This design was run with a modified .lib file in place of the original IHP SG13G2 PDK's. Gate delays, capacitances and power were changed (see the excerpt below), so these are not the results of the original IHP SG13G2. The PDK's .lef, .gds and wire RC files are unchanged.

$ cat src/rtl/fma_sched_pkg.sv
// Shared types and constants for the FMA job scheduler and its datapath.
package fma_sched_pkg;

  typedef logic [31:0] word_t;
  typedef logic [15:0] half_t;

  localparam int LEN_W_DEF = 8;
  localparam int NUM_REQ   = 2;

  typedef enum logic [2:0] {
    IDLE,
    LOAD,
    RUN,
    DRAIN,
    RESP
  } state_e;

  // One beat's contribution to the accumulator: unsigned m*x + c, kept to 32 bits.
  function automatic word_t mac_term(input half_t m, input half_t x, input half_t c);
    return (word_t'(m) * word_t'(x)) + word_t'(c);
  endfunction

endpackage

$ cat src/rtl/fma_job_scheduler_fused_multiply_add.sv
// Multiply-accumulate datapath: load a start value, then add m*x + c on each pass.
module fused_multiply_add
  import fma_sched_pkg::*;
(
  input  logic  clk,
  input  logic  rst_n,
  input  logic  cntrl_load,
  input  word_t cntrl_init,
  input  logic  pass,
  input  half_t m,
  input  half_t x,
  input  half_t c,
  output word_t sum
);

  word_t acc_q;
  word_t acc_d;

  // Next accumulator value: load wins over pass, otherwise hold.
  always_comb begin
    acc_d = acc_q;
    if (cntrl_load) begin
      acc_d = cntrl_init;
    end else if (pass) begin
      acc_d = acc_q + mac_term(m, x, c);
    end
  end

  // Accumulator register; wraps modulo 2^32.
  always_ff @(posedge clk) begin
    // NOTE: state registers use non-blocking assignment so every flop samples pre-edge values.
    if (!rst_n) begin
      acc_q <= '0;
    end else begin
      acc_q <= acc_d;
    end
  end

  assign sum = acc_q;

endmodule

$ cat src/rtl/fma_job_scheduler.sv
// Two-requester round-robin job scheduler sharing one multiply-accumulate datapath.
module fma_job_scheduler
  import fma_sched_pkg::*;
#(
  parameter int LEN_W = LEN_W_DEF
) (
  input  logic             clk,
  input  logic             rst_n,
  // requester 0
  input  logic             req0_valid,
  output logic             req0_ready,
  input  logic [31:0]      req0_init,
  input  logic [LEN_W-1:0] req0_len,
  input  logic             op0_valid,
  output logic             op0_ready,
  input  logic [15:0]      op0_m,
  input  logic [15:0]      op0_x,
  input  logic [15:0]      op0_c,
  output logic             rsp0_valid,
  input  logic             rsp0_ready,
  output logic [31:0]      rsp0_y,
  // requester 1
  input  logic             req1_valid,
  output logic             req1_ready,
  input  logic [31:0]      req1_init,
  input  logic [LEN_W-1:0] req1_len,
  input  logic             op1_valid,
  output logic             op1_ready,
  input  logic [15:0]      op1_m,
  input  logic [15:0]      op1_x,
  input  logic [15:0]      op1_c,
  output logic             rsp1_valid,
  input  logic             rsp1_ready,
  output logic [31:0]      rsp1_y,
  // status
  output logic             busy,
  output logic             owner
);

  // Requester-indexed views of the ports so the FSM can select by owner.
  logic [NUM_REQ-1:0] req_valid_v;
  logic [NUM_REQ-1:0] op_valid_v;
  logic [NUM_REQ-1:0] rsp_ready_v;
  word_t              req_init_v [NUM_REQ];
  logic [LEN_W-1:0]   req_len_v  [NUM_REQ];

  assign req_valid_v   = {req1_valid, req0_valid};
  assign op_valid_v    = {op1_valid, op0_valid};
  assign rsp_ready_v   = {rsp1_ready, rsp0_ready};
  assign req_init_v[0] = req0_init;
  assign req_init_v[1] = req1_init;
  assign req_len_v[0]  = req0_len;
  assign req_len_v[1]  = req1_len;

  state_e           state_q, state_d;
  logic             rr_q, rr_d;
  logic             owner_q, owner_d;
  word_t            init_q, init_d;
  logic [LEN_W-1:0] len_q, len_d;
  logic [LEN_W-1:0] cnt_q, cnt_d;
  word_t            rsp_y_q, rsp_y_d;

  logic [NUM_REQ-1:0] req_ready_v;
  logic [NUM_REQ-1:0] op_ready_v;
  logic [NUM_REQ-1:0] rsp_valid_v;

  logic  dp_load;
  logic  dp_pass;
  word_t dp_sum;

  // FSM next state, arbitration, job capture and per-requester handshakes.
  always_comb begin
    // NOTE: every variable gets a default first so no path through the case infers a latch.
    state_d     = state_q;
    rr_d        = rr_q;
    owner_d     = owner_q;
    init_d      = init_q;
    len_d       = len_q;
    cnt_d       = cnt_q;
    rsp_y_d     = rsp_y_q;
    req_ready_v = '0;
    op_ready_v  = '0;
    rsp_valid_v = '0;
    dp_load     = 1'b0;
    dp_pass     = 1'b0;

    unique case (state_q)
      IDLE: begin
        // Both valid: the rr pointer decides; one valid: that one wins.
        if (rst_n && (req_valid_v != '0)) begin
          owner_d              = (&req_valid_v) ? rr_q : req_valid_v[1];
          req_ready_v[owner_d] = 1'b1;
          init_d               = req_init_v[owner_d];
          len_d                = req_len_v[owner_d];
          state_d              = LOAD;
        end
      end
      LOAD: begin
        dp_load = 1'b1;
        cnt_d   = '0;
        state_d = (len_q != '0) ? RUN : DRAIN;
      end
      RUN: begin
        op_ready_v[owner_q] = 1'b1;
        if (op_valid_v[owner_q]) begin
          dp_pass = 1'b1;
          cnt_d   = cnt_q + LEN_W'(1);
          if (cnt_q == len_q - LEN_W'(1)) begin
            state_d = DRAIN;
          end
        end
      end
      DRAIN: begin
        rsp_y_d = dp_sum;
        state_d = RESP;
      end
      RESP: begin
        rsp_valid_v[owner_q] = 1'b1;
        if (rsp_ready_v[owner_q]) begin
          rr_d    = ~owner_q;
          state_d = IDLE;
        end
      end
      default: state_d = IDLE;
    endcase
  end

  // State and job registers; reset drops any job in flight.
  always_ff @(posedge clk) begin
    if (!rst_n) begin
      state_q <= IDLE;
      rr_q    <= 1'b0;
      owner_q <= 1'b0;
      init_q  <= '0;
      len_q   <= '0;
      cnt_q   <= '0;
      rsp_y_q <= '0;
    end else begin
      state_q <= state_d;
      rr_q    <= rr_d;
      owner_q <= owner_d;
      init_q  <= init_d;
      len_q   <= len_d;
      cnt_q   <= cnt_d;
      rsp_y_q <= rsp_y_d;
    end
  end

  fused_multiply_add u_fma (
    .clk        (clk),
    .rst_n      (rst_n),
    .cntrl_load (dp_load),
    .cntrl_init (init_q),
    .pass       (dp_pass),
    .m          (owner_q ? op1_m : op0_m),
    .x          (owner_q ? op1_x : op0_x),
    .c          (owner_q ? op1_c : op0_c),
    .sum        (dp_sum)
  );

  assign req0_ready = req_ready_v[0];
  assign req1_ready = req_ready_v[1];
  assign op0_ready  = op_ready_v[0];
  assign op1_ready  = op_ready_v[1];
  assign rsp0_valid = rsp_valid_v[0];
  assign rsp1_valid = rsp_valid_v[1];
  assign rsp0_y     = rsp_y_q;
  assign rsp1_y     = rsp_y_q;
  assign busy       = (state_q != IDLE);
  assign owner      = owner_q;

endmodule

$ cat config.mk
export PLATFORM = ihp-sg13g2
export DESIGN_NAME = fma_job_scheduler
export DESIGN_NICKNAME = d
export VERILOG_FILES = /design/src/rtl/fma_sched_pkg.sv /design/src/rtl/fma_job_scheduler_fused_multiply_add.sv /design/src/rtl/fma_job_scheduler.sv
export SDC_FILE = /design/constraint.sdc
export NUM_CORES = 1
export LEC_CHECK = 0
export BUFFER_PORTS_ARGS = -buffer_cell sg13g2_buf_2
export CAP_MARGIN = 10
export CORE_MARGIN = 20
export CORE_UTILIZATION = 50
export DETAILED_ROUTE_END_ITERATION = 8
export GPL_TIMING_DRIVEN = 0
export LIB_FILES = /design/modified/sg13g2_stdcell_typ_1p20V_25C.lib
export PLACE_DENSITY_LB_ADDON = 0.1
export SETUP_SLACK_MARGIN = 0.3
export SLEW_MARGIN = 20
export SYNTH_ARGS = -nofsm -noshare
export SYNTH_HDL_FRONTEND = slang
export SYNTH_SLANG_ARGS = --single-unit
$ cat constraint.sdc
create_clock -name clk -period 5.2 [get_ports clk]
set_clock_uncertainty 0.05 [all_clocks]
set_input_delay 0.52 -clock clk [delete_from_list [all_inputs] [get_ports clk]]
set_output_delay 0.52 -clock clk [all_outputs]
set_load 0.02 [all_outputs]
$ cat ihp-sg13g2_excerpts/config.mk
# Some lines of ihp-sg13g2/config.mk
# The design's config.mk overrides what is set with ?=.
export DONT_USE_CELLS += \
sg13g2_lgcp_1 \
sg13g2_sighold \
sg13g2_slgcp_1 \
sg13g2_dfrbp_2
export MIN_ROUTING_LAYER    ?= Metal2
export MAX_ROUTING_LAYER    ?= Metal5
$ cat ihp-sg13g2_excerpts/tech.lef
# Some lines of ihp-sg13g2/lef/sg13g2_tech.lef
LAYER Metal2
  TYPE ROUTING ;
  DIRECTION VERTICAL ;
  PITCH 0.48 ;
  WIDTH 0.20 ;
END Metal2
LAYER Metal3
  TYPE ROUTING ;
  DIRECTION HORIZONTAL ;
  PITCH 0.42 ;
  WIDTH 0.20 ;
END Metal3
LAYER Metal4
  TYPE ROUTING ;
  DIRECTION VERTICAL ;
  PITCH 0.48 ;
  WIDTH 0.20 ;
END Metal4
LAYER Metal5
  TYPE ROUTING ;
  DIRECTION HORIZONTAL ;
  PITCH 0.42 ;
  WIDTH 0.20 ;
END Metal5
# Some lines of ihp-sg13g2/lef/sg13g2_stdcell.lef
SITE CoreSite
  CLASS CORE ;
  SIZE 0.48 BY 3.78 ;
END CoreSite
$ cat ihp-sg13g2_excerpts/setRC.tcl
# Some lines of ihp-sg13g2/setRC.tcl
# kohm/um and pF/um, for estimates until the routed wires are extracted.
set_layer_rc -layer Metal2 -resistance 2.53519E-03 -capacitance 1.69121E-04
set_layer_rc -layer Metal3 -resistance 1.54329E-03 -capacitance 1.82832E-04
set_layer_rc -layer Metal4 -resistance 6.31424E-04 -capacitance 1.66454E-04
set_layer_rc -layer Metal5 -resistance 6.84051E-04 -capacitance 8.57431E-05
set_wire_rc -signal -resistance 2.07259E-03 -capacitance 1.73072E-04
set_wire_rc -clock -resistance 2.48603E-03 -capacitance 1.44812E-04
$ cat ihp-sg13g2_excerpts/modified/cells.lib
/* Modified .lib (not the original IHP SG13G2 values) */
/* An excerpt, not the whole library; the values are the modified ones that the flow read. It holds,
   for a selection of cell families, the type with the most instances after synthesis of run 1. Some
   cells of the worst setup path after layout of run 1 are included. Delay tables are given for some
   arcs of that path, cut to the rows and columns near its slews and loads. Of an arc's conditions,
   only those that set its delay on the path are kept. The other tables are samples, cut to their
   first index points. Everything else is left out. */
/* /design/modified/sg13g2_stdcell_typ_1p20V_25C.lib (modified) */
library (sg13g2_stdcell_typ_1p20V_25C) {
  delay_model : table_lookup;
  capacitive_load_unit (1,pf);
  leakage_power_unit : "1pW";
  time_unit : "1ns";
  voltage_unit : "1V";
  input_threshold_pct_fall : 50;
  input_threshold_pct_rise : 50;
  nom_voltage : 1.2;
  output_threshold_pct_fall : 50;
  output_threshold_pct_rise : 50;
  slew_lower_threshold_pct_fall : 20;
  slew_lower_threshold_pct_rise : 20;
  slew_upper_threshold_pct_fall : 80;
  slew_upper_threshold_pct_rise : 80;
  power_lut_template (POWER_7x7ds1) {
    variable_1 : input_transition_time;
    variable_2 : total_output_net_capacitance;
  }
  lu_table_template (TIMING_DELAY_7x7ds1) {
    variable_1 : input_net_transition;
    variable_2 : total_output_net_capacitance;
  }
  power_lut_template (passive_POWER_7x1ds1) {
    variable_1 : input_transition_time;
  }
  cell (sg13g2_a21oi_1) {
    area : 9.072;
    cell_leakage_power : 139.662;
    pin (Y) {
      direction : "output";
      function : "!((A1*A2)+B1)";
    }
    pin (A1) {
      direction : "input";
      capacitance : 0.00364684;
      rise_capacitance : 0.00361296;
      fall_capacitance : 0.00368072;
    }
    pin (A2) {
      direction : "input";
      capacitance : 0.00368988;
      rise_capacitance : 0.00374594;
      fall_capacitance : 0.00363382;
    }
    pin (B1) {
      direction : "input";
      capacitance : 0.00348273;
      rise_capacitance : 0.00356805;
      fall_capacitance : 0.00339743;
    }
  }
  cell (sg13g2_a21oi_2) {
    area : 14.5152;
    pin (Y) {
      direction : "output";
      function : "!((A1*A2)+B1)";
      timing () {
        related_pin : "B1";
        timing_sense : negative_unate;
        timing_type : combinational;
        when : "(A1 * !A2)";
        cell_rise (TIMING_DELAY_7x7ds1) {
          index_1 ("0.0186, 0.0966");
          index_2 ("0.001, 0.0468");
          values ( \
            "0.0422092, 0.186058", \
            "0.069357, 0.223056" \
          );
        }
      }
    }
    pin (A1) {
      direction : "input";
      capacitance : 0.00703378;
      rise_capacitance : 0.00696731;
      fall_capacitance : 0.00710023;
    }
    pin (A2) {
      direction : "input";
      capacitance : 0.00735714;
      rise_capacitance : 0.00746735;
      fall_capacitance : 0.00724693;
    }
    pin (B1) {
      direction : "input";
      capacitance : 0.00682453;
      rise_capacitance : 0.0069958;
      fall_capacitance : 0.00665326;
    }
  }
  cell (sg13g2_and2_1) {
    area : 9.072;
    cell_leakage_power : 272.468;
    pin (X) {
      direction : "output";
      function : "(A*B)";
    }
    pin (A) {
      direction : "input";
      capacitance : 0.00226288;
      rise_capacitance : 0.00226449;
      fall_capacitance : 0.00226126;
    }
    pin (B) {
      direction : "input";
      capacitance : 0.00225715;
      rise_capacitance : 0.00230465;
      fall_capacitance : 0.00220964;
    }
  }
  cell (sg13g2_and3_1) {
    area : 12.7008;
    pin (X) {
      direction : "output";
      function : "(A*B*C)";
      timing () {
        related_pin : "A";
        timing_sense : positive_unate;
        timing_type : combinational;
        cell_fall (TIMING_DELAY_7x7ds1) {
          index_1 ("0.0186, 0.0966, 0.174");
          index_2 ("0.001, 0.0234");
          values ( \
            "0.0742073, 0.144353", \
            "0.116907, 0.188863", \
            "0.144281, 0.218284" \
          );
        }
      }
    }
    pin (A) {
      direction : "input";
      capacitance : 0.00225679;
      rise_capacitance : 0.00225045;
      fall_capacitance : 0.00226312;
    }
    pin (B) {
      direction : "input";
      capacitance : 0.00223782;
      rise_capacitance : 0.00227531;
      fall_capacitance : 0.00220034;
    }
    pin (C) {
      direction : "input";
      capacitance : 0.00224501;
      rise_capacitance : 0.00229318;
      fall_capacitance : 0.00219683;
    }
  }
  cell (sg13g2_buf_1) {
    area : 7.2576;
    cell_leakage_power : 122.452;
    pin (X) {
      direction : "output";
      function : "A";
    }
    pin (A) {
      direction : "input";
      capacitance : 0.00210495;
      rise_capacitance : 0.00213224;
      fall_capacitance : 0.00207767;
    }
  }
  cell (sg13g2_buf_8) {
    area : 23.5872;
    pin (X) {
      direction : "output";
      function : "A";
      timing () {
        related_pin : "A";
        timing_sense : positive_unate;
        timing_type : combinational;
        cell_rise (TIMING_DELAY_7x7ds1) {
          index_1 ("0.0186, 0.0966");
          index_2 ("0.001, 0.1872");
          values ( \
            "0.079336, 0.18277", \
            "0.133023, 0.238127" \
          );
        }
      }
    }
    pin (A) {
      direction : "input";
      capacitance : 0.00796618;
      rise_capacitance : 0.00809923;
      fall_capacitance : 0.00783313;
    }
  }
  cell (sg13g2_dfrbpq_1) {
    area : 48.9888;
    cell_leakage_power : 847.457;
    pin (Q) {
      direction : "output";
      function : "IQ";
    }
    pin (CLK) {
      direction : "input";
      capacitance : 0.00232653;
      rise_capacitance : 0.00249425;
      fall_capacitance : 0.00213085;
      internal_power () {
        rise_power (passive_POWER_7x1ds1) {
          index_1 ("0.0186, 0.0966, 0.174");
          values ( \
            "0.00695948, 0.00671611, 0.00673275" \
          );
        }
      }
    }
    pin (D) {
      direction : "input";
      capacitance : 0.00119248;
      rise_capacitance : 0.00118401;
      fall_capacitance : 0.00120096;
    }
    pin (RESET_B) {
      direction : "input";
      capacitance : 0.00427279;
      rise_capacitance : 0.00428114;
      fall_capacitance : 0.00426584;
    }
    ff (IQ,IQN) {
      clear : "RESET_B'";
      clocked_on : "CLK";
      next_state : "D";
    }
  }
  cell (sg13g2_dfrbpq_2) {
    area : 50.8032;
    pin (Q) {
      direction : "output";
      function : "IQ";
      timing () {
        related_pin : "CLK";
        timing_sense : non_unate;
        timing_type : rising_edge;
        cell_fall (TIMING_DELAY_7x7ds1) {
          index_1 ("0.0186, 0.0966");
          index_2 ("0.001, 0.0468, 0.078");
          values ( \
            "0.140109, 0.192502, 0.221952", \
            "0.171673, 0.224006, 0.253488" \
          );
        }
      }
    }
    pin (CLK) {
      direction : "input";
      capacitance : 0.00233441;
      rise_capacitance : 0.00250242;
      fall_capacitance : 0.0021384;
    }
    pin (D) {
      direction : "input";
      capacitance : 0.00119556;
      rise_capacitance : 0.0011872;
      fall_capacitance : 0.00120392;
    }
    pin (RESET_B) {
      direction : "input";
      capacitance : 0.0043098;
      rise_capacitance : 0.00431851;
      fall_capacitance : 0.00430256;
    }
    ff (IQ,IQN) {
      clear : "RESET_B'";
      clocked_on : "CLK";
      next_state : "D";
    }
  }
  cell (sg13g2_inv_1) {
    area : 5.4432;
    cell_leakage_power : 61.1131;
    pin (Y) {
      direction : "output";
      function : "!(A)";
      timing () {
        related_pin : "A";
        timing_sense : negative_unate;
        timing_type : combinational;
        cell_rise (TIMING_DELAY_7x7ds1) {
          index_1 ("0.0186, 0.0966");
          index_2 ("0.001, 0.0234");
          values ( \
            "0.0197421, 0.081501", \
            "0.0382401, 0.122284" \
          );
        }
      }
    }
    pin (A) {
      direction : "input";
      capacitance : 0.00275275;
      rise_capacitance : 0.00280243;
      fall_capacitance : 0.00270308;
    }
  }
  cell (sg13g2_mux2_1) {
    area : 18.144;
    cell_leakage_power : 322.704;
    pin (X) {
      direction : "output";
      function : "(!S*A0)+(S*A1)";
      timing () {
        related_pin : "A0";
        timing_sense : positive_unate;
        timing_type : combinational;
        cell_rise (TIMING_DELAY_7x7ds1) {
          index_1 ("0.0186, 0.0966, 0.174");
          index_2 ("0.001, 0.0234");
          values ( \
            "0.0902045, 0.170837", \
            "0.130753, 0.211765", \
            "0.158346, 0.240378" \
          );
        }
      }
    }
    pin (A0) {
      direction : "input";
      capacitance : 0.00350349;
      rise_capacitance : 0.00355699;
      fall_capacitance : 0.00344998;
    }
    pin (A1) {
      direction : "input";
      capacitance : 0.00363461;
      rise_capacitance : 0.00368789;
      fall_capacitance : 0.00358132;
    }
    pin (S) {
      direction : "input";
      capacitance : 0.00636339;
      rise_capacitance : 0.0064217;
      fall_capacitance : 0.00630508;
    }
  }
  cell (sg13g2_nand2_1) {
    area : 7.2576;
    cell_leakage_power : 79.6207;
    pin (Y) {
      direction : "output";
      function : "!(A*B)";
      timing () {
        related_pin : "A";
        timing_sense : negative_unate;
        timing_type : combinational;
        cell_rise (TIMING_DELAY_7x7ds1) {
          index_1 ("0.0186, 0.0966");
          index_2 ("0.001, 0.0234");
          values ( \
            "0.0186288, 0.0712254", \
            "0.0358386, 0.106201" \
          );
        }
      }
      internal_power () {
        related_pin : "B";
        rise_power (POWER_7x7ds1) {
          index_1 ("0.0186, 0.0966, 0.174");
          index_2 ("0.001, 0.0234");
          values ( \
            "0.00199488, 0.00214576", \
            "0.00183887, 0.00200654", \
            "0.00195784, 0.00194348" \
          );
        }
      }
    }
    pin (A) {
      direction : "input";
      capacitance : 0.00236646;
      rise_capacitance : 0.00240066;
      fall_capacitance : 0.00233226;
    }
    pin (B) {
      direction : "input";
      capacitance : 0.00244206;
      rise_capacitance : 0.00253874;
      fall_capacitance : 0.00234536;
    }
  }
  cell (sg13g2_nor2_1) {
    area : 7.2576;
    cell_leakage_power : 85.4112;
    pin (Y) {
      direction : "output";
      function : "!(A+B)";
      timing () {
        related_pin : "B";
        timing_sense : negative_unate;
        timing_type : combinational;
        cell_fall (TIMING_DELAY_7x7ds1) {
          index_1 ("0.0186, 0.0966, 0.174");
          index_2 ("0.001, 0.0234");
          values ( \
            "0.0188673, 0.0634169", \
            "0.037149, 0.103012", \
            "0.0469075, 0.132575" \
          );
        }
      }
    }
    pin (A) {
      direction : "input";
      capacitance : 0.00316231;
      rise_capacitance : 0.00313267;
      fall_capacitance : 0.00319195;
    }
    pin (B) {
      direction : "input";
      capacitance : 0.00303582;
      rise_capacitance : 0.00311248;
      fall_capacitance : 0.00295915;
    }
  }
  cell (sg13g2_o21ai_1) {
    area : 9.072;
    cell_leakage_power : 130.439;
    pin (Y) {
      direction : "output";
      function : "!((A1+A2)*B1)";
      timing () {
        related_pin : "B1";
        timing_sense : negative_unate;
        timing_type : combinational;
        when : "(!A1 * A2)";
        cell_fall (TIMING_DELAY_7x7ds1) {
          index_1 ("0.0186, 0.0966");
          index_2 ("0.001, 0.0234");
          values ( \
            "0.0296165, 0.121658", \
            "0.0497791, 0.159958" \
          );
        }
      }
    }
    pin (A1) {
      direction : "input";
      capacitance : 0.00286582;
      rise_capacitance : 0.00294455;
      fall_capacitance : 0.00278708;
    }
    pin (A2) {
      direction : "input";
      capacitance : 0.00283951;
      rise_capacitance : 0.00299841;
      fall_capacitance : 0.00268061;
    }
    pin (B1) {
      direction : "input";
      capacitance : 0.00272819;
      rise_capacitance : 0.00280468;
      fall_capacitance : 0.00265169;
    }
  }
  cell (sg13g2_or2_1) {
    area : 9.072;
    cell_leakage_power : 168.896;
    pin (X) {
      direction : "output";
      function : "(A+B)";
      timing () {
        related_pin : "A";
        timing_sense : positive_unate;
        timing_type : combinational;
        cell_rise (TIMING_DELAY_7x7ds1) {
          index_1 ("0.0186, 0.0966");
          index_2 ("0.001, 0.0234");
          values ( \
            "0.0772224, 0.167607", \
            "0.128137, 0.219238" \
          );
        }
      }
    }
    pin (A) {
      direction : "input";
      capacitance : 0.00283906;
      rise_capacitance : 0.00282819;
      fall_capacitance : 0.00284992;
    }
    pin (B) {
      direction : "input";
      capacitance : 0.00264169;
      rise_capacitance : 0.0027013;
      fall_capacitance : 0.00258206;
    }
  }
  cell (sg13g2_tiehi) {
    area : 7.2576;
    cell_leakage_power : 58.0661;
    pin (L_HI) {
      direction : "output";
      function : "1";
    }
  }
  cell (sg13g2_xnor2_1) {
    area : 14.5152;
    cell_leakage_power : 249.302;
    pin (Y) {
      direction : "output";
      function : "!(A^B)";
      timing () {
        related_pin : "B";
        timing_sense : non_unate;
        timing_type : combinational;
        cell_rise (TIMING_DELAY_7x7ds1) {
          index_1 ("0.0186, 0.0966, 0.174");
          index_2 ("0.0234, 0.039, 0.0648");
          values ( \
            "0.147772, 0.221591, 0.343463", \
            "0.177303, 0.25136, 0.373328", \
            "0.205408, 0.280259, 0.40224" \
          );
        }
      }
      internal_power () {
        related_pin : "B";
        rise_power (POWER_7x7ds1) {
          index_1 ("0.0186, 0.0966");
          index_2 ("0.001, 0.0234");
          values ( \
            "0.00859103, 0.00855533", \
            "0.00822687, 0.00839713" \
          );
        }
      }
    }
    pin (A) {
      direction : "input";
      capacitance : 0.00668993;
      rise_capacitance : 0.00672943;
      fall_capacitance : 0.00665043;
    }
    pin (B) {
      direction : "input";
      capacitance : 0.00605509;
      rise_capacitance : 0.00608044;
      fall_capacitance : 0.00602974;
    }
  }
}
# results with the modified .lib
# [Word-level counts from Yosys, hierarchy flattened]
# Index checks and enable logic that the tools add are counted.
[op_classes] add_sub_neg=4 mul=1 n_div=0 magnitude_cmp=5 eq_ne=9 n_shift=0 muxes=35 n_bitwise=2 reduce_logical=14
[op_table] cell="32-bit 2-to-1 mux" n=5
[op_table] cell="16-bit 2-to-1 mux" n=3
[op_table] cell="32-bit by 16-bit adder with 32-bit output" n=1
[op_table] cell="32-bit adder" n=1
[op_table] cell="16-bit by 16-bit multiplier with 32-bit output" n=1
[op_table] cell="8-bit 2-to-1 mux" n=4
[op_table] cell="8-bit case mux with 2 select lines" n=1
[op_table] cell="3-bit case mux with 5 select lines" n=1
[op_table] cell="3-bit 2-to-1 mux" n=4
[op_table] cell="1-bit 2-to-1 mux" n=11
[op_table] cell="8-bit by 1-bit adder with 8-bit output (second input constant)" n=1
[op_table] cell="8-bit equality test" n=1
[op_table] cell="2-bit 2-to-1 mux" n=4
[op_table] cell="2-bit != test (second input constant)" n=4
[op_table] cell="2-bit AND reduction" n=4
[op_table] cell="8-bit nonzero test" n=1
[op_table] cell="8-bit by 1-bit subtractor with 8-bit output (second input constant)" n=1
[op_table] cell="3-bit by 2-bit equality test with 1-bit output (second input constant)" n=2
[op_table] cell="2-bit nonzero test" n=3
[op_table] cell="1-bit by 2-bit < comparator with 1-bit output (second input constant)" n=2
[op_table] cell="4-bit AND reduction" n=1
[op_table] cell="3-bit by 1-bit equality test with 1-bit output (second input constant)" n=1
[op_table] cell="3-bit equality test (second input constant)" n=1
[op_table] cell="1-bit logical AND" n=3
[op_table] cell="other kinds (7)" n=9
[word_totals] regBits=117 latch_bits=0 ramBits=0 rom_bits=0 word_cells=78 n_memories=0

# [Logic depth before layout (Yosys ltp)]
# Gate-level depths: netlist of run 1.
[logic_depth] depth_word=8 mapped_depth=39

# [By module]
# A second synthesis of run 1 with hierarchy kept.
[unflattened] cells_unflattened=3189 hier_area_um2=39094.5
[modules_own_cells] mod="fused_multiply_add" n_inst=1 cells_per_inst=2640 area_per_inst_um2=29345.8 seq_area_each_um2=1567.6
[modules_own_cells] mod="fma_job_scheduler" n_inst=1 cells_per_inst=549 area_per_inst_um2=9748.6 seq_area_each_um2=4164.0

# [Worst setup path after synthesis of run 1]
# OpenSTA, ideal clock, no wires.
[synth_path] path_kind="input to register" start="input op0_m[6]" end="register u_fma.acc_q[31] (netlist: u_fma.sum[31])" arrival_ns=4.973 required_time_ns=5.043 slack_ns=0.070 path_stages=34 path_buffers=7 cell_sequence="buf_4 -> nor2b_1 -> buf_2 -> a221oi_1 -> or3_1 -> buf_2 -> and3_2 -> o21ai_1 -> nand3_1 -> buf_2 -> a22oi_1 -> or3_1 -> buf_2 -> nor4_1 -> a221oi_1 -> and3_1 -> or4_1 -> buf_2 -> xor2_1 -> or2_1 -> a221oi_1 -> o21ai_1 -> a221oi_1 -> o21ai_1 -> buf_4 -> a221oi_1 -> nor2_1 -> or4_1 -> a221oi_1 -> nor3_2 -> a21oi_2 -> or2_1 -> nand4_1 -> o21ai_1"
[synth_via] elab_chain_cells=6
[synth_lines] item="from (decl)" line_no="fma_job_scheduler.sv:16" rtl="input logic [15:0] op0_m,"
[synth_lines] item="16-bit 2-to-1 mux" line_no="fma_job_scheduler.sv:155" rtl=".m (owner_q ? op1_m : op0_m),"
[synth_lines] item="16-bit by 16-bit multiplier with 32-bit output" line_no="fma_sched_pkg.sv:20" rtl="return (word_t'(m) * word_t'(x)) + word_t'(c);"
[synth_lines] item="32-bit by 16-bit adder with 32-bit output" line_no="fma_sched_pkg.sv:20"
[synth_lines] item="32-bit adder" line_no="fma_job_scheduler_fused_multiply_add.sv:25" rtl="acc_d = acc_q + mac_term(m, x, c);"
[synth_lines] item="32-bit 2-to-1 mux" line_no="fma_job_scheduler_fused_multiply_add.sv:24" rtl="end else if (pass) begin"
[synth_lines] item="32-bit 2-to-1 mux" line_no="fma_job_scheduler_fused_multiply_add.sv:22" rtl="if (cntrl_load) begin"
[synth_lines] item="to (signal assigned)" line_no="fma_job_scheduler_fused_multiply_add.sv:33" rtl="acc_q <= '0;"
[synth_lines] item="to (signal assigned)" line_no="fma_job_scheduler_fused_multiply_add.sv:35" rtl="acc_q <= acc_d;"
[synth_lines] item="to (decl)" line_no="fma_job_scheduler_fused_multiply_add.sv:16" rtl="word_t acc_q;"
# No other way between the ends. The select of a mux whose other input is x is not followed.
# A chain may end at the register's enable or synchronous reset.

# [Worst setup path in the final report of run 1]
[layout_path] start="register owner_q (netlist: owner)" end="register u_fma.acc_q[4] (netlist: u_fma.sum[4])"
[layout_via] elab_chain_cells=6 elab_cells_between_ends=13
[layout_lines] item="from (decl)" line_no="fma_job_scheduler.sv:57" rtl="logic owner_q, owner_d;"
[layout_lines] item="from (signal assigned)" line_no="fma_job_scheduler.sv:141" rtl="owner_q <= owner_d;"
[layout_lines] item="16-bit 2-to-1 mux, on equally long branches" line_no="fma_job_scheduler.sv:155, fma_job_scheduler.sv:156"
[layout_lines] item="16-bit by 16-bit multiplier with 32-bit output" line_no="fma_sched_pkg.sv:20"
[layout_lines] item="32-bit by 16-bit adder with 32-bit output" line_no="fma_sched_pkg.sv:20"
[layout_lines] item="32-bit adder" line_no="fma_job_scheduler_fused_multiply_add.sv:25"
[layout_lines] item="32-bit 2-to-1 mux" line_no="fma_job_scheduler_fused_multiply_add.sv:24"
[layout_lines] item="32-bit 2-to-1 mux" line_no="fma_job_scheduler_fused_multiply_add.sv:22"
# Parallel ways exist; a longest one is shown, timed or not. The select of a mux whose other input is x is not followed.

# [Use of the excerpt's cells after synthesis of run 1]
[synth_cells_by_type] cell="nand2_1" n=469 area_um2=3403.8
[synth_cells_by_type] cell="xnor2_1" n=392 area_um2=5690.0
[synth_cells_by_type] cell="buf_1" n=303 area_um2=2199.1
[synth_cells_by_type] cell="nor2_1" n=274 area_um2=1988.6
[synth_cells_by_type] cell="o21ai_1" n=257 area_um2=2331.5
[synth_cells_by_type] cell="a21oi_1" n=241 area_um2=2186.4
[synth_cells_by_type] cell="dfrbpq_1" n=117 area_um2=5731.7
[synth_cells_by_type] cell="and2_1" n=108 area_um2=979.8
[synth_cells_by_type] cell="mux2_1" n=92 area_um2=1669.2
[synth_cells_by_type] cell="inv_1" n=55 area_um2=299.4
[synth_cells_by_type] cell="and3_1" n=48 area_um2=609.6
[synth_cells_by_type] cell="or2_1" n=37 area_um2=335.7
[synth_cells_by_type] cell="buf_8" n=25 area_um2=589.7
[synth_cells_by_type] cell="a21oi_2" n=9 area_um2=130.6
[synth_cells_by_type] cell="tiehi" n=1 area_um2=7.3
[synth_cells_by_type] cell="types not in the excerpt (27)" n=977 area_um2=11345.8
[synth_cells_by_type] cell="total" n=3405 area_um2=39498.0

# [Slew, load and delay along the final worst setup path of run 1]
# Extracted parasitics: loads include the wires, and delays are computed at the effective capacitance, not at the whole load.
[layout_path_start] path_kind="register to register" launch_clk_at_ns=0.4109
[layout_arcs] cell="dfrbpq_2" pins="CLK -> Q" edges="rise -> fall" wire_delay_in_ns=0.0000 input_transition_ns=0.0291 fanout=2 output_load_pF=0.0262 arc_delay_ns=0.1726
[layout_arcs] cell="buf_8" pins="A -> X" edges="fall -> fall" wire_delay_in_ns=0.0012 input_transition_ns=0.0443 fanout=3 output_load_pF=0.0300 arc_delay_ns=0.1214
[layout_arcs] cell="buf_16" pins="A -> X" edges="fall -> fall" wire_delay_in_ns=0.0002 input_transition_ns=0.0382 fanout=2 output_load_pF=0.0206 arc_delay_ns=0.1078
[layout_arcs] cell="buf_16" pins="A -> X" edges="fall -> fall" wire_delay_in_ns=0.0003 input_transition_ns=0.0291 fanout=5 output_load_pF=0.0693 arc_delay_ns=0.1136
[layout_arcs] cell="buf_16" pins="A -> X" edges="fall -> fall" wire_delay_in_ns=0.0003 input_transition_ns=0.0401 fanout=2 output_load_pF=0.0305 arc_delay_ns=0.1115
[layout_arcs] cell="buf_16" pins="A -> X" edges="fall -> fall" wire_delay_in_ns=0.0010 input_transition_ns=0.0316 fanout=5 output_load_pF=0.0494 arc_delay_ns=0.1102
[layout_arcs] cell="buf_16" pins="A -> X" edges="fall -> fall" wire_delay_in_ns=0.0024 input_transition_ns=0.0357 fanout=3 output_load_pF=0.0386 arc_delay_ns=0.1106
[layout_arcs] cell="buf_16" pins="A -> X" edges="fall -> fall" wire_delay_in_ns=0.0005 input_transition_ns=0.0333 fanout=3 output_load_pF=0.0228 arc_delay_ns=0.1050
[layout_arcs] cell="buf_16" pins="A -> X" edges="fall -> fall" wire_delay_in_ns=0.0002 input_transition_ns=0.0294 fanout=2 output_load_pF=0.0276 arc_delay_ns=0.1036
[layout_arcs] cell="buf_16" pins="A -> X" edges="fall -> fall" wire_delay_in_ns=0.0006 input_transition_ns=0.0304 fanout=5 output_load_pF=0.0385 arc_delay_ns=0.1069
[layout_arcs] cell="buf_16" pins="A -> X" edges="fall -> fall" wire_delay_in_ns=0.0009 input_transition_ns=0.0330 fanout=2 output_load_pF=0.0284 arc_delay_ns=0.1063
[layout_arcs] cell="buf_16" pins="A -> X" edges="fall -> fall" wire_delay_in_ns=0.0004 input_transition_ns=0.0307 fanout=7 output_load_pF=0.0527 arc_delay_ns=0.1104
[layout_arcs] cell="(+41 left out)"
[layout_arcs] cell="buf_1" pins="A -> X" edges="rise -> rise" wire_delay_in_ns=0.0000 input_transition_ns=0.0436 fanout=1 output_load_pF=0.0080 arc_delay_ns=0.1150
[layout_arcs] cell="buf_2" pins="A -> X" edges="rise -> rise" wire_delay_in_ns=0.0001 input_transition_ns=0.0598 fanout=1 output_load_pF=0.0155 arc_delay_ns=0.1393
[layout_arcs] cell="buf_8" pins="A -> X" edges="rise -> rise" wire_delay_in_ns=0.0004 input_transition_ns=0.0611 fanout=1 output_load_pF=0.0106 arc_delay_ns=0.1140
[layout_arcs] cell="o21ai_1" pins="B1 -> Y" edges="rise -> fall" wire_delay_in_ns=0.0002 input_transition_ns=0.0297 fanout=1 output_load_pF=0.0073 arc_delay_ns=0.0591
[layout_arcs] cell="and3_1" pins="A -> X" edges="fall -> fall" wire_delay_in_ns=0.0001 input_transition_ns=0.0688 fanout=1 output_load_pF=0.0114 arc_delay_ns=0.1347
[layout_arcs] cell="nor2_2" pins="B -> Y" edges="fall -> rise" wire_delay_in_ns=0.0002 input_transition_ns=0.0594 fanout=1 output_load_pF=0.0110 arc_delay_ns=0.0647
[layout_arcs] cell="xnor2_1" pins="B -> Y" edges="rise -> rise" wire_delay_in_ns=0.0002 input_transition_ns=0.0574 fanout=1 output_load_pF=0.0249 arc_delay_ns=0.1689
[layout_arcs] cell="nor2_2" pins="B -> Y" edges="rise -> fall" wire_delay_in_ns=0.0010 input_transition_ns=0.1860 fanout=1 output_load_pF=0.0078 arc_delay_ns=0.0598
[layout_arcs] cell="a21oi_2" pins="B1 -> Y" edges="fall -> rise" wire_delay_in_ns=0.0000 input_transition_ns=0.0581 fanout=1 output_load_pF=0.0083 arc_delay_ns=0.0797
[layout_arcs] cell="nor2_2" pins="B -> Y" edges="rise -> fall" wire_delay_in_ns=0.0001 input_transition_ns=0.0883 fanout=1 output_load_pF=0.0071 arc_delay_ns=0.0423
[layout_arcs] cell="a21oi_2" pins="B1 -> Y" edges="fall -> rise" wire_delay_in_ns=0.0000 input_transition_ns=0.0536 fanout=1 output_load_pF=0.0038 arc_delay_ns=0.0634
[layout_arcs] cell="nor2_1" pins="B -> Y" edges="rise -> fall" wire_delay_in_ns=0.0000 input_transition_ns=0.0711 fanout=1 output_load_pF=0.0017 arc_delay_ns=0.0330
[layout_path_end] arrival_ns=7.2907 required_time_ns=5.4523 slack_ns=-1.8384

# results with the modified .lib
==> summary.md, run 1 <==
| Metric | Value |
|---|---|
| Outcome | `complete, but fails checks` |
| Failing checks | `fanout limit, setup timing` |
| Worst-margin pin slew | `around 0.5 ns` |
| # clock sinks | `117` |
| Crit path max fanout | `7` |
| # setup viols final | `18` |
| Row count | `73` |
| Mapped Cells | `3405` |
| Port Buf Inserts | `about 220` |
| Yosys top cell area share | `14.5%` |
| Clk root buf | `buf_16` |
| Final core occ | `63.6%` |
| Seq/Total Area, Yosys | `~15%` |
| Leak | `2260 nW` |
| Dpl cell area | `~44000 µm²` |
| Pwr Density | `269 nW/µm²` |
| Global route total overflow | `0` |
| Final Hold Fails | `0` |
| Routed via count | `26.2k` |
| CP endpoint kind | `flip-flop` |
| CP delay by family, top | `buffers and inverters` |
| Synthesized flop and latch total | `between 100 and 150` |
| Min-Delay Path Class | `flip-flop to flip-flop` |
| First-pass GRT wire length | `179 mm` |
| Iteration count of the initial detailed-routing pass | `6` |
| CTS tree | `done` |
| Worst vdd ir | `15.1 mV` |
| Final Max Tran Viols | `0` |
| Tcrit/Tclk final | `135%` |
| Layout area overhead | `24.7%` |
| Fmax | `0.142 GHz` |
| Post-synth cell types | `42` |
| Initial core utilization | `51.0%` |
| Nets | `4355` |
| Slowest CP cell | `dfrbpq_2` |
| GR Util All Layers | `roughly 15%` |
| WP buf/inv | `50` |
| Syn avg cell area | `11.6 µm²` |
| CP Data Required Time | `5.45 ns` |
| Synth area leader | `dfrbpq_1` |
| Die Width | `321 µm` |
| Core box area | `77500 µm²` |
| Largest net degree at the start of global routing | `17` |
| Vias in the first global route | `around 25k` |
| Slew HR | `79.7%` |
| Max Cap Viol | `0` |
| Initial antenna violation count | `0` |
| DRT antenna net count | `0` |
| CTS max path bufs | `3` |
| Nature of the critical path startpoint | `flip-flop` |
| Mean routed wirelength per cell | `29.4 µm` |
| Mapped cell area | `39500 µm²` |
| Critical path arrival | `between 7 and 8 ns` |
| Final total power | `13.3 mW` |
| Die Y | `321 µm` |
| DRC Markers | `0` |
| Full die area | `just over 100000 µm²` |
| Worst setup path class | `flip-flop to flip-flop` |
| Vias per cell | `roughly 6.3` |
| Cts bufs inserted | `49` |
| GP Congestion | `0.606` |
| Largest cells by area after synthesis | `dfrbpq_1 15%, xnor2_1 14%, nand2_1 8.6%, o21ai_1 5.9%, buf_1 5.6%` |
| CP peak stage delay | `0.17 ns` |
| Post-synth top flop | `dfrbpq_1` |
| Cell mode on critical path | `buf_1` |
| RSZ-0062 raised after global routing | `true` |
| Top-count cell post-synth | `nand2_1` |
| H-tree depth | `5` |
| N_diodes | `0` |
| Skew-Pair Late Insertion Delay | `0.43 ns` |
| WL final | `123 mm` |
| Clock transition at path regs | `~0.03 ns` |
| Final Worst Setup Slack | `-1.84 ns` |
| Synthesis Warnings | `1` |
| Final Cell Area | `49300 µm²` |
| Max-fanout violation count | `1` |
| Initial DRC count | `2071` |
| Ports | `between 200 and 300` |
| Tap Count | `0` |
| Share of layout cells above drive strength 1 | `~15%` |
| Detailed placement HPWL | `100 mm` |
| Top cells by count, synth | `469 x nand2_1, 392 x xnor2_1, 303 x buf_1` |
| Fin crit period | `7.04 ns` |
report_power, final:
group          internal, mW  switching, mW
Clock                  1.32          0.413
Sequential            0.879         0.0344
Combinational          4.30           6.32
Total                  6.49           6.76
state kept, by name, indices dropped and copies added, names as in the netlist:
name and count:
init_q 32, u_fma.sum 32, rsp0_y 32, cnt_q 8, rr_q 1, state_q 3, owner 1, len_q 8
tightest hold or removal path, stage by stage, from the launching register on:
cell and delay [ns]:
dfrbpq_1 0.15, a21oi_1 0.07, nor2_1 0.03
logic make-up after synthesis:
kind of cell    count (synthesis)  share of synthesized area (%)
compound gates                725                           18.6
simple gates                 1425                           31.1
flops                         117                           14.5
mux                            95                           4.42
buf+inv                       520                           12.2
other cells                     1                         0.0184
xor+xnor                      522                           19.2
worst paths after layout:
path         slack [ns]                         end  cells after the start               startpoint
max               -1.84   u_fma.sum[4]$_SDFFE_PN0P_                     64       owner$_SDFFE_PN0P_
min                0.21  u_fma.sum[15]$_SDFFE_PN0P_                      2  init_q[15]$_SDFFE_PN0P_
max reg2reg       -1.84   u_fma.sum[4]$_SDFFE_PN0P_                     64       owner$_SDFFE_PN0P_
min reg2reg        0.21  u_fma.sum[15]$_SDFFE_PN0P_                      2  init_q[15]$_SDFFE_PN0P_
cell type report:
| class | instances | area (µm²) |
|---|---|---|
| plain buffers | 464 | 5000 |
| clock buffers | 61 | 2330 |
| fillers | 4169 | 28200 |
| inverters | 56 | 319 |
| multi-input cells | 2767 | 29200 |
| flip-flops and latches | 117 | 5730 |
| tie cells | 117 | 849 |
| repair buffers | 599 | 5800 |
through the flow:
stage | setup slack (ns) | hold slack (ns) | std cells | TNS, ns
after floorplan | 0.180 | 0.185 | 3521 | 0
after global placement | -1.47 | 0.194 | 3742 | -11.95
after detailed placement | -4.01 | 0.203 | 3895 | -78.70
after CTS | -1.30 | 0.207 | 4126 | -10.96
after global routing | -2.13 | 0.154 | 4181 | -21.11
final | -1.84 | 0.205 | 4181 | -15.10
cell usage in the layout, fill, tap and decap left out, types with 7 or more instances in the layout:
cell type  count
nor4_1        12
buf_16        85
nor2b_1       61
mux2_1        88
a21oi_2       30
buf_4         36
and3_2         7
or2_1         37
nand3b_1      46
dfrbpq_1     116
tiehi        117
xnor2_1      392
a22oi_1       87
nand4_1       48
nand3_1      139
a221oi_1      51
nand2_2       11
and4_1        10
buf_2        363
a21o_1        80
buf_8         50
and3_1        48
nor3_2         7
and2_1       108
nor2_2        16
inv_1         54
o21ai_1      257
nand2_1      459
or3_1         20
nor2b_2        7
xor2_1       130
nor2_1       260
nand2b_1      80
nor3_1        38
a21oi_1      220
buf_1        590
layer usage:
metal / wire, µm / track usage, % / vias to the layer above
Metal2: 54500 / 34.3 / 11700
Metal4: 11400 / 1.69 / 119
Metal1: - / - / 12800
Metal5: 1860 / 0.395 / -
Metal3: 55100 / 25.0 / 1587
repair_timing:
action                                  CTS  global route
hold buffers                              0             0
setup buffers                           170            55
pin swaps                                98            68
gates resized for setup                 169            61
endpoints found under the setup margin   44            21
(Power assumes the default switching activity.)
==> inputs of run 2 (changes only) <==
SETUP_SLACK_MARGIN = not set   (was 0.3)
# results with the modified .lib
==> run 2 against run 1 <==
Against the previous run: the flow still finishes with violations (fanout limit, setup timing); setup slack gained 0.70 ns; sequential power about the same; final area fell by 1.5%; combinational power about the same; via count about the same; non-clock buffer count decreased by 41; fmax is 11% higher; global-route usage about the same; critical endpoint is now u_fma.sum[31]$_SDFFE_PN0P_.
==> summary.md, run 2 (same netlist as run 1, synthesis figures left out) <==
| Metric | Value |
|---|---|
| H-tree depth | `5 (unchanged)` |
| Core box area | `77500 µm² (unchanged)` |
| Metal3 WL | `55.3 mm (was 55.1 mm)` |
| Die Width | `321 µm (unchanged)` |
| DRC Markers | `0 (unchanged)` |
| Leak | `2270 nW (was 2260 nW)` |
| WL final | `122 mm (was 123 mm)` |
| Min-Delay Path Class | `flip-flop to flip-flop (unchanged)` |
| Failing checks | `fanout limit, setup timing (unchanged)` |
| WP buf/inv | `18 (was 50)` |
| Hold Path Origin | `init_q[26]$_SDFFE_PN0P_ (was init_q[15]$_SDFFE_PN0P_)` |
| Critical path arrival | `6.59 ns (was 7.29 ns)` |
| Vias in the first global route | `24.7k (about the same)` |
| Worst-margin pin slew | `0.520 ns (was 0.509 ns)` |
| Final Hold Fails | `0 (unchanged)` |
| Layout area overhead | `22.9% (was 24.7%)` |
| Full die area | `103000 µm² (unchanged)` |
| First-pass GRT wire length | `178 mm (was 179 mm)` |
| Crit path from | `owner$_SDFFE_PN0P_ (unchanged)` |
| Most frequent cells in the layout | `573 x buf_1, 458 x nand2_1, 392 x xnor2_1 (was 590 x buf_1, 459 x nand2_1, 392 x xnor2_1)` |
| Dpl cell area | `43500 µm² (was 43700 µm²)` |
| Clk root buf | `buf_16 (unchanged)` |
| GR Util All Layers | `15.0% (was 15.1%)` |
| Worst setup path class | `flip-flop to flip-flop (unchanged)` |
| Clock transition at path regs | `0.03 ns (about the same)` |
| Iteration count of the initial detailed-routing pass | `5 (was 6)` |
| Initial antenna violation count | `0 (unchanged)` |
| CP delay by family, top | `compound AO/OA/AOI/OAI gates (was buffers and inverters)` |
| Slew HR | `79.3% (was 79.7%)` |
| CTS tree | `done (unchanged)` |
| Final Max Tran Viols | `0 (unchanged)` |
| Mean routed wirelength per cell | `29.5 µm (was 29.4 µm)` |
| Tap Count | `0 (unchanged)` |
| Detailed placement HPWL | `100 mm (about the same)` |
| Routed via count | `26.3k (was 26.2k)` |
| Worst vdd ir | `12.8 mV (was 15.1 mV)` |
| R2R depth | `46 (was 64)` |
| Nature of the critical path startpoint | `flip-flop (unchanged)` |
| Seq. cell area | `5730 µm² (unchanged)` |
| Hold path cells | `2 (unchanged)` |
| Share of layout cells above drive strength 1 | `14.8% (was 15.0%)` |
| Outcome | `complete, but fails checks (unchanged)` |
| Global route total overflow | `0 (unchanged)` |
| Final Worst Setup Slack | `-1.14 ns (was -1.84 ns)` |
| Largest net degree at the start of global routing | `17 (unchanged)` |
| Cell mode on critical path | `buf_16 (was buf_1)` |
| Fmax | `0.158 GHz (was 0.142 GHz)` |
| Cts bufs inserted | `49 (unchanged)` |
| Initial DRC count | `2146 (was 2071)` |
| # setup viols final | `16 (was 18)` |
| Fin crit period | `6.34 ns (was 7.04 ns)` |
| Port Buf Inserts | `221 (unchanged)` |
| N_diodes | `0 (unchanged)` |
| Initial core utilization | `51.0% (unchanged)` |
| Nets | `4314 (was 4355)` |
| CP peak stage delay | `0.33 ns (was 0.17 ns)` |
| Hold-fix buffers, CTS | `0 (unchanged)` |
| Row count | `73 (unchanged)` |
| Worst r2r src | `owner$_SDFFE_PN0P_ (unchanged)` |
| DRT antenna net count | `0 (unchanged)` |
| Multi-input logic area | `29300 µm² (was 29200 µm²)` |
| # clock sinks | `117 (unchanged)` |
| Metal4 routed WL | `11.0 mm (was 11.4 mm)` |
| Worst R2R Setup Slack | `-1.14 ns (was -1.84 ns)` |
| GP Congestion | `0.609 (was 0.606)` |
| CP endpoint kind | `flip-flop (unchanged)` |
| CP Data Required Time | `5.45 ns (about the same)` |
| CTS max path bufs | `3 (unchanged)` |
| Skew-Pair Late Insertion Delay | `0.42 ns (was 0.43 ns)` |
| Fill cells | `4281 (was 4169)` |
| Slowest CP cell | `a221oi_1 (was dfrbpq_2)` |
| RSZ-0062 raised after global routing | `true (unchanged)` |
| Ports | `256 (unchanged)` |
| Tcrit/Tclk final | `122% (was 135%)` |
| Pre-CTS setup slack | `-4.33 ns (was -4.01 ns)` |
| R2r endpoint | `u_fma.sum[31]$_SDFFE_PN0P_ (was u_fma.sum[4]$_SDFFE_PN0P_)` |
| Hold_ws | `0.211 ns (was 0.205 ns)` |
| Final Cell Area | `48600 µm² (was 49300 µm²)` |
| Hold Path End | `u_fma.sum[26]$_SDFFE_PN0P_ (was u_fma.sum[15]$_SDFFE_PN0P_)` |
| Routed length on Metal2 | `54.9 mm (was 54.5 mm)` |
| Most common cell after layout, fill and taps aside | `buf_1 (unchanged)` |
| Crit path max fanout | `5 (was 7)` |
| Die Y | `321 µm (unchanged)` |
| Max Cap Viol | `0 (unchanged)` |
| Vias per cell | `6.34 (was 6.27)` |
| Setup TNS | `-12.58 ns (was -15.10 ns)` |
| Max-fanout violation count | `1 (unchanged)` |
| Pwr Density | `279 nW/µm² (was 269 nW/µm²)` |
==> run 2: worst register-to-register path, delay by kind of cell, from the launching register on <==
kind,cells,stage delay (ns)
buffers and inverters,18,2.32
AOI/OAI and AO/OA,19,2.73
and+or+nand+nor,7,0.59
xor gates and xnor gates,2,0.33
DFF,1,0.19
==> run 2: worst max path at each step <==
stage | end | slack [ns] | depth (start not counted)
floorplan | u_fma.sum[31]$_SDFFE_PN0P_ | 0.07 | 34
detailed placement | u_fma.sum[31]$_SDFFE_PN0P_ | -4.33 | 42
global placement | u_fma.sum[31]$_SDFFE_PN0P_ | -1.66 | 32
CTS | u_fma.sum[31]$_SDFFE_PN0P_ | -0.96 | 41
global route | u_fma.sum[31]$_SDFFE_PN0P_ | -1.57 | 45
finish | u_fma.sum[31]$_SDFFE_PN0P_ | -1.14 | 46
==> run 2: per-layer routing <==
layer / vias to the layer above / GRT usage (%) / share of wire (%)
Metal3: 1513 / 24.9 / 45
Metal1: 12700 / - / -
Metal2: 11900 / 34.6 / 45
Metal5: - / 0.160 / 0.87
Metal4: 83 / 1.68 / 9.0
==> run 2: power breakdown <==
| part | total, mW | switching, mW | internal, mW |
|---|---|---|---|
| clock | 1.74 | 0.421 | 1.32 |
| sequential | 0.914 | 0.0353 | 0.879 |
| combinational | 10.9 | 6.52 | 4.38 |
| total | 13.6 | 6.98 | 6.58 |
==> run 2: cell type report <==
cell class | count | area share, %
Multi-Input combinational cell | 2767 | 60.3
Sequential cell | 117 | 11.8
Timing Repair Buffer | 578 | 11.5
Buffer | 444 | 9.29
Clock buffer | 60 | 4.78
Tie cell | 117 | 1.75
Inverter | 56 | 0.639
==> run 2: repair_timing <==
item	4_1_cts	5_1_grt
setup buffers	206	74
resized for setup	162	54
pin swaps	89	68
setup endpoints to repair	42	19
==> run 2: per-stage QoR <==
step	std cells	util, %	power, mW
6_report	4139	62.7	13.6
5_1_grt	4139	62.7	14.7
4_1_cts	4131	62.3	13.0
3_5_place_dp	3895	56.1	10.4
3_3_place_gp	3742	54.7	10.1
2_1_floorplan	3521	-	7.85
==> inputs of run 3 (changes only) <==
clock period = 7.04 ns   (was 5.2 ns; I/O delays follow)
# results with the modified .lib
==> run 3 against run 2 <==
Against the previous run: the flow finishes with violations (fanout limit); wire length fell by 3.7%; die area did not move; sequential power fell by 26%; critical endpoint unchanged; largest cell class unchanged.
==> summary.md, run 3 (same netlist as run 1, synthesis figures left out) <==
| Metric | Value |
|---|---|
| Sw Ratio | `51.8% (was 51.5%)` |
| Finished Layout Cells | `3988 (was 4139)` |
| Max-fanout violation count | `1 (unchanged)` |
| Worst-margin pin slew | `0.535 ns (was 0.520 ns)` |
| CTS max path bufs | `3 (unchanged)` |
| Tcrit/Tclk final | `between 90 and 100%` |
| Flop pwr share | `7.3% (was 6.7%)` |
| H-tree depth | `5 (unchanged)` |
| Crit path max fanout | `8 (was 5)` |
| Share of layout cells above drive strength 1 | `13.1% (was 14.8%)` |
| Initial core utilization | `51.0% (unchanged)` |
| Mean routed wirelength per cell | `29.5 µm (about the same)` |
| Cts bufs inserted | `49 (unchanged)` |
| Initial DRC count | `1991 (was 2146)` |
| Pwr Density | `199 nW/µm² (was 279 nW/µm²)` |
| N_diodes | `0 (unchanged)` |
| Clock transition at path regs | `0.03 ns (about the same)` |
| CP Data Required Time | `7.30 ns (was 5.45 ns)` |
| Final total power | `9.25 mW (was 13.6 mW)` |
| Final Max Tran Viols | `0 (unchanged)` |
| Iteration count of the initial detailed-routing pass | `5 (unchanged)` |
| Leak | `2360 nW (was 2270 nW)` |
| Dpl cell area | `43500 µm² (unchanged)` |
| Most frequent cells in the layout | `466 x nand2_1, 451 x buf_1, 392 x xnor2_1 (was 573 x buf_1, 458 x nand2_1, 392 x xnor2_1)` |
| Die Y | `321 µm (unchanged)` |
| GR Util All Layers | `14.5% (was 15.0%)` |
| Die Width | `321 µm (unchanged)` |
| Layout area overhead | `17.6% (was 22.9%)` |
| Tap Count | `0 (unchanged)` |
| Worst vdd ir | `7.87 mV (was 12.8 mV)` |
| Comb pwr share | `78.8% (was 80.4%)` |
| Most common cell after layout, fill and taps aside | `nand2_1 (was buf_1)` |
| Routed via count | `25.3k (was 26.3k)` |
| Ports | `256 (unchanged)` |
| Largest net degree at the start of global routing | `17 (unchanged)` |
| # clock sinks | `117 (unchanged)` |
| Psw | `4.79 mW (was 6.98 mW)` |
| Min-Delay Path Class | `flip-flop to flip-flop (unchanged)` |
| Int Pwr | `4.46 mW (was 6.58 mW)` |
| Vias in the first global route | `23.9k (was 24.7k)` |
| Initial antenna violation count | `0 (unchanged)` |
| Global route total overflow | `0 (unchanged)` |
| Row count | `73 (unchanged)` |
| Final core occ | `60.0% (was 62.7%)` |
| First-pass GRT wire length | `172 mm (was 178 mm)` |
| CTS tree | `done (unchanged)` |
| GP Congestion | `0.609 (unchanged)` |
| WL final | `118 mm (was 122 mm)` |
| DRC Markers | `0 (unchanged)` |
| Critical path arrival | `6.98 ns (was 6.59 ns)` |
| Clk root buf | `buf_16 (unchanged)` |
| Port Buf Inserts | `221 (unchanged)` |
| Fin crit period | `6.72 ns` |
| Outcome | `complete, but fails checks (unchanged)` |
| Worst setup path class | `input port to flip-flop (was flip-flop to flip-flop)` |
| Placed Cells | `3895 (unchanged)` |
| Slowest CP cell | `or4_1 (was a221oi_1)` |
| Nets | `4163 (was 4314)` |
| WP buf/inv | `9 (was 18)` |
| Core box area | `77500 µm² (unchanged)` |
| DRT antenna net count | `0 (unchanged)` |
| Vias per cell | `6.35 (was 6.34)` |
| CP delay by family, top | `compound AO/OA/AOI/OAI gates (unchanged)` |
| Detailed placement HPWL | `100 mm (unchanged)` |
| Max Cap Viol | `0 (unchanged)` |
| Fmax | `between 0.1 and 0.15 GHz` |
| # setup viols final | `0 (was 16)` |
| Final Hold Fails | `0 (unchanged)` |
| Nature of the critical path startpoint | `input port (was flip-flop)` |
| Setup TNS | `0 ns (was -12.58 ns)` |
| CP endpoint kind | `flip-flop (unchanged)` |
| Clock Power Share | `13.9% (was 12.8%)` |
| CP peak stage delay | `0.38 ns (was 0.33 ns)` |
| Skew-Pair Late Insertion Delay | `0.42 ns (about the same)` |
| Full die area | `103000 µm² (unchanged)` |
| Slew HR | `78.7% (was 79.3%)` |
| Final Cell Area | `46500 µm² (was 48600 µm²)` |
| Failing checks | `fanout limit (was fanout limit, setup timing)` |
-- run 3: cell types whose count changed in the layout (fill, tap and decap cells not counted), sizes merged --
cell and delta:
buf -151
-- run 3: final timing paths --
check                                        startpoint                         end  slack (ns)  depth (start not counted)
worst max-delay path                           op0_x[1]  u_fma.sum[31]$_SDFFE_PN0P_        0.32                         36
worst min-delay path            init_q[26]$_SDFFE_PN0P_  u_fma.sum[26]$_SDFFE_PN0P_        0.21                          2
worst max register to register       owner$_SDFFE_PN0P_  u_fma.sum[31]$_SDFFE_PN0P_        0.34                         39
worst min register to register  init_q[26]$_SDFFE_PN0P_  u_fma.sum[26]$_SDFFE_PN0P_        0.21                          2
-- run 3: tightest hold or removal path: cells and delay by family, from the launching register on --
family	cells	cell delay, ns
flops	1	0.15
compound gates	1	0.05
simple gates	1	0.03
-- run 3: timing repair --
item / in CTS / in global routing
endpoints found under the setup margin: 19 / 5
hold buffers: 0 / 0
pin swaps: 19 / 39
setup buffers: 12 / 27
resized for setup: 52 / 35
-- run 3: cell type report --
| class | count | area, µm² |
|---|---|---|
| Fill cell | 4399 | 31000 |
| Multi-Input combinational cell | 2767 | 29000 |
| Sequential cell | 117 | 5730 |
| Buffer | 458 | 4490 |
| Timing Repair Buffer | 413 | 3770 |
| Clock buffer | 60 | 2320 |
| Tie cell | 117 | 849 |
| Inverter | 56 | 310 |
-- run 3: per-stage QoR --
stage | hold slack, ns | setup WS [ns]
2_1_floorplan | 0.185 | 1.73
4_1_cts | 0.207 | 0.0216
3_5_place_dp | 0.199 | -2.49
6_report | 0.206 | 0.320
5_1_grt | 0.227 | -0.00578
3_3_place_gp | 0.197 | -0.00449
-- run 3: per-layer routing --
metal   routed length, µm  vias up  track usage (%)
Metal5               1260        -            0.339
Metal4               9470       78             1.21
Metal3              53800     1311             24.2
Metal2              53000    11500             33.3
Metal1                  -    12400                -
-- run 3: power by group through the flow --
stage                     logic (mW)  clock network, mW  registers [mW]
after CTS                       7.17               1.28           0.675
final                           7.30               1.28           0.675
after global placement          6.78                  0           0.677
after floorplan                 5.12                  0           0.671
after global routing            8.03               1.32           0.680
after detailed placement        7.01                  0           0.679
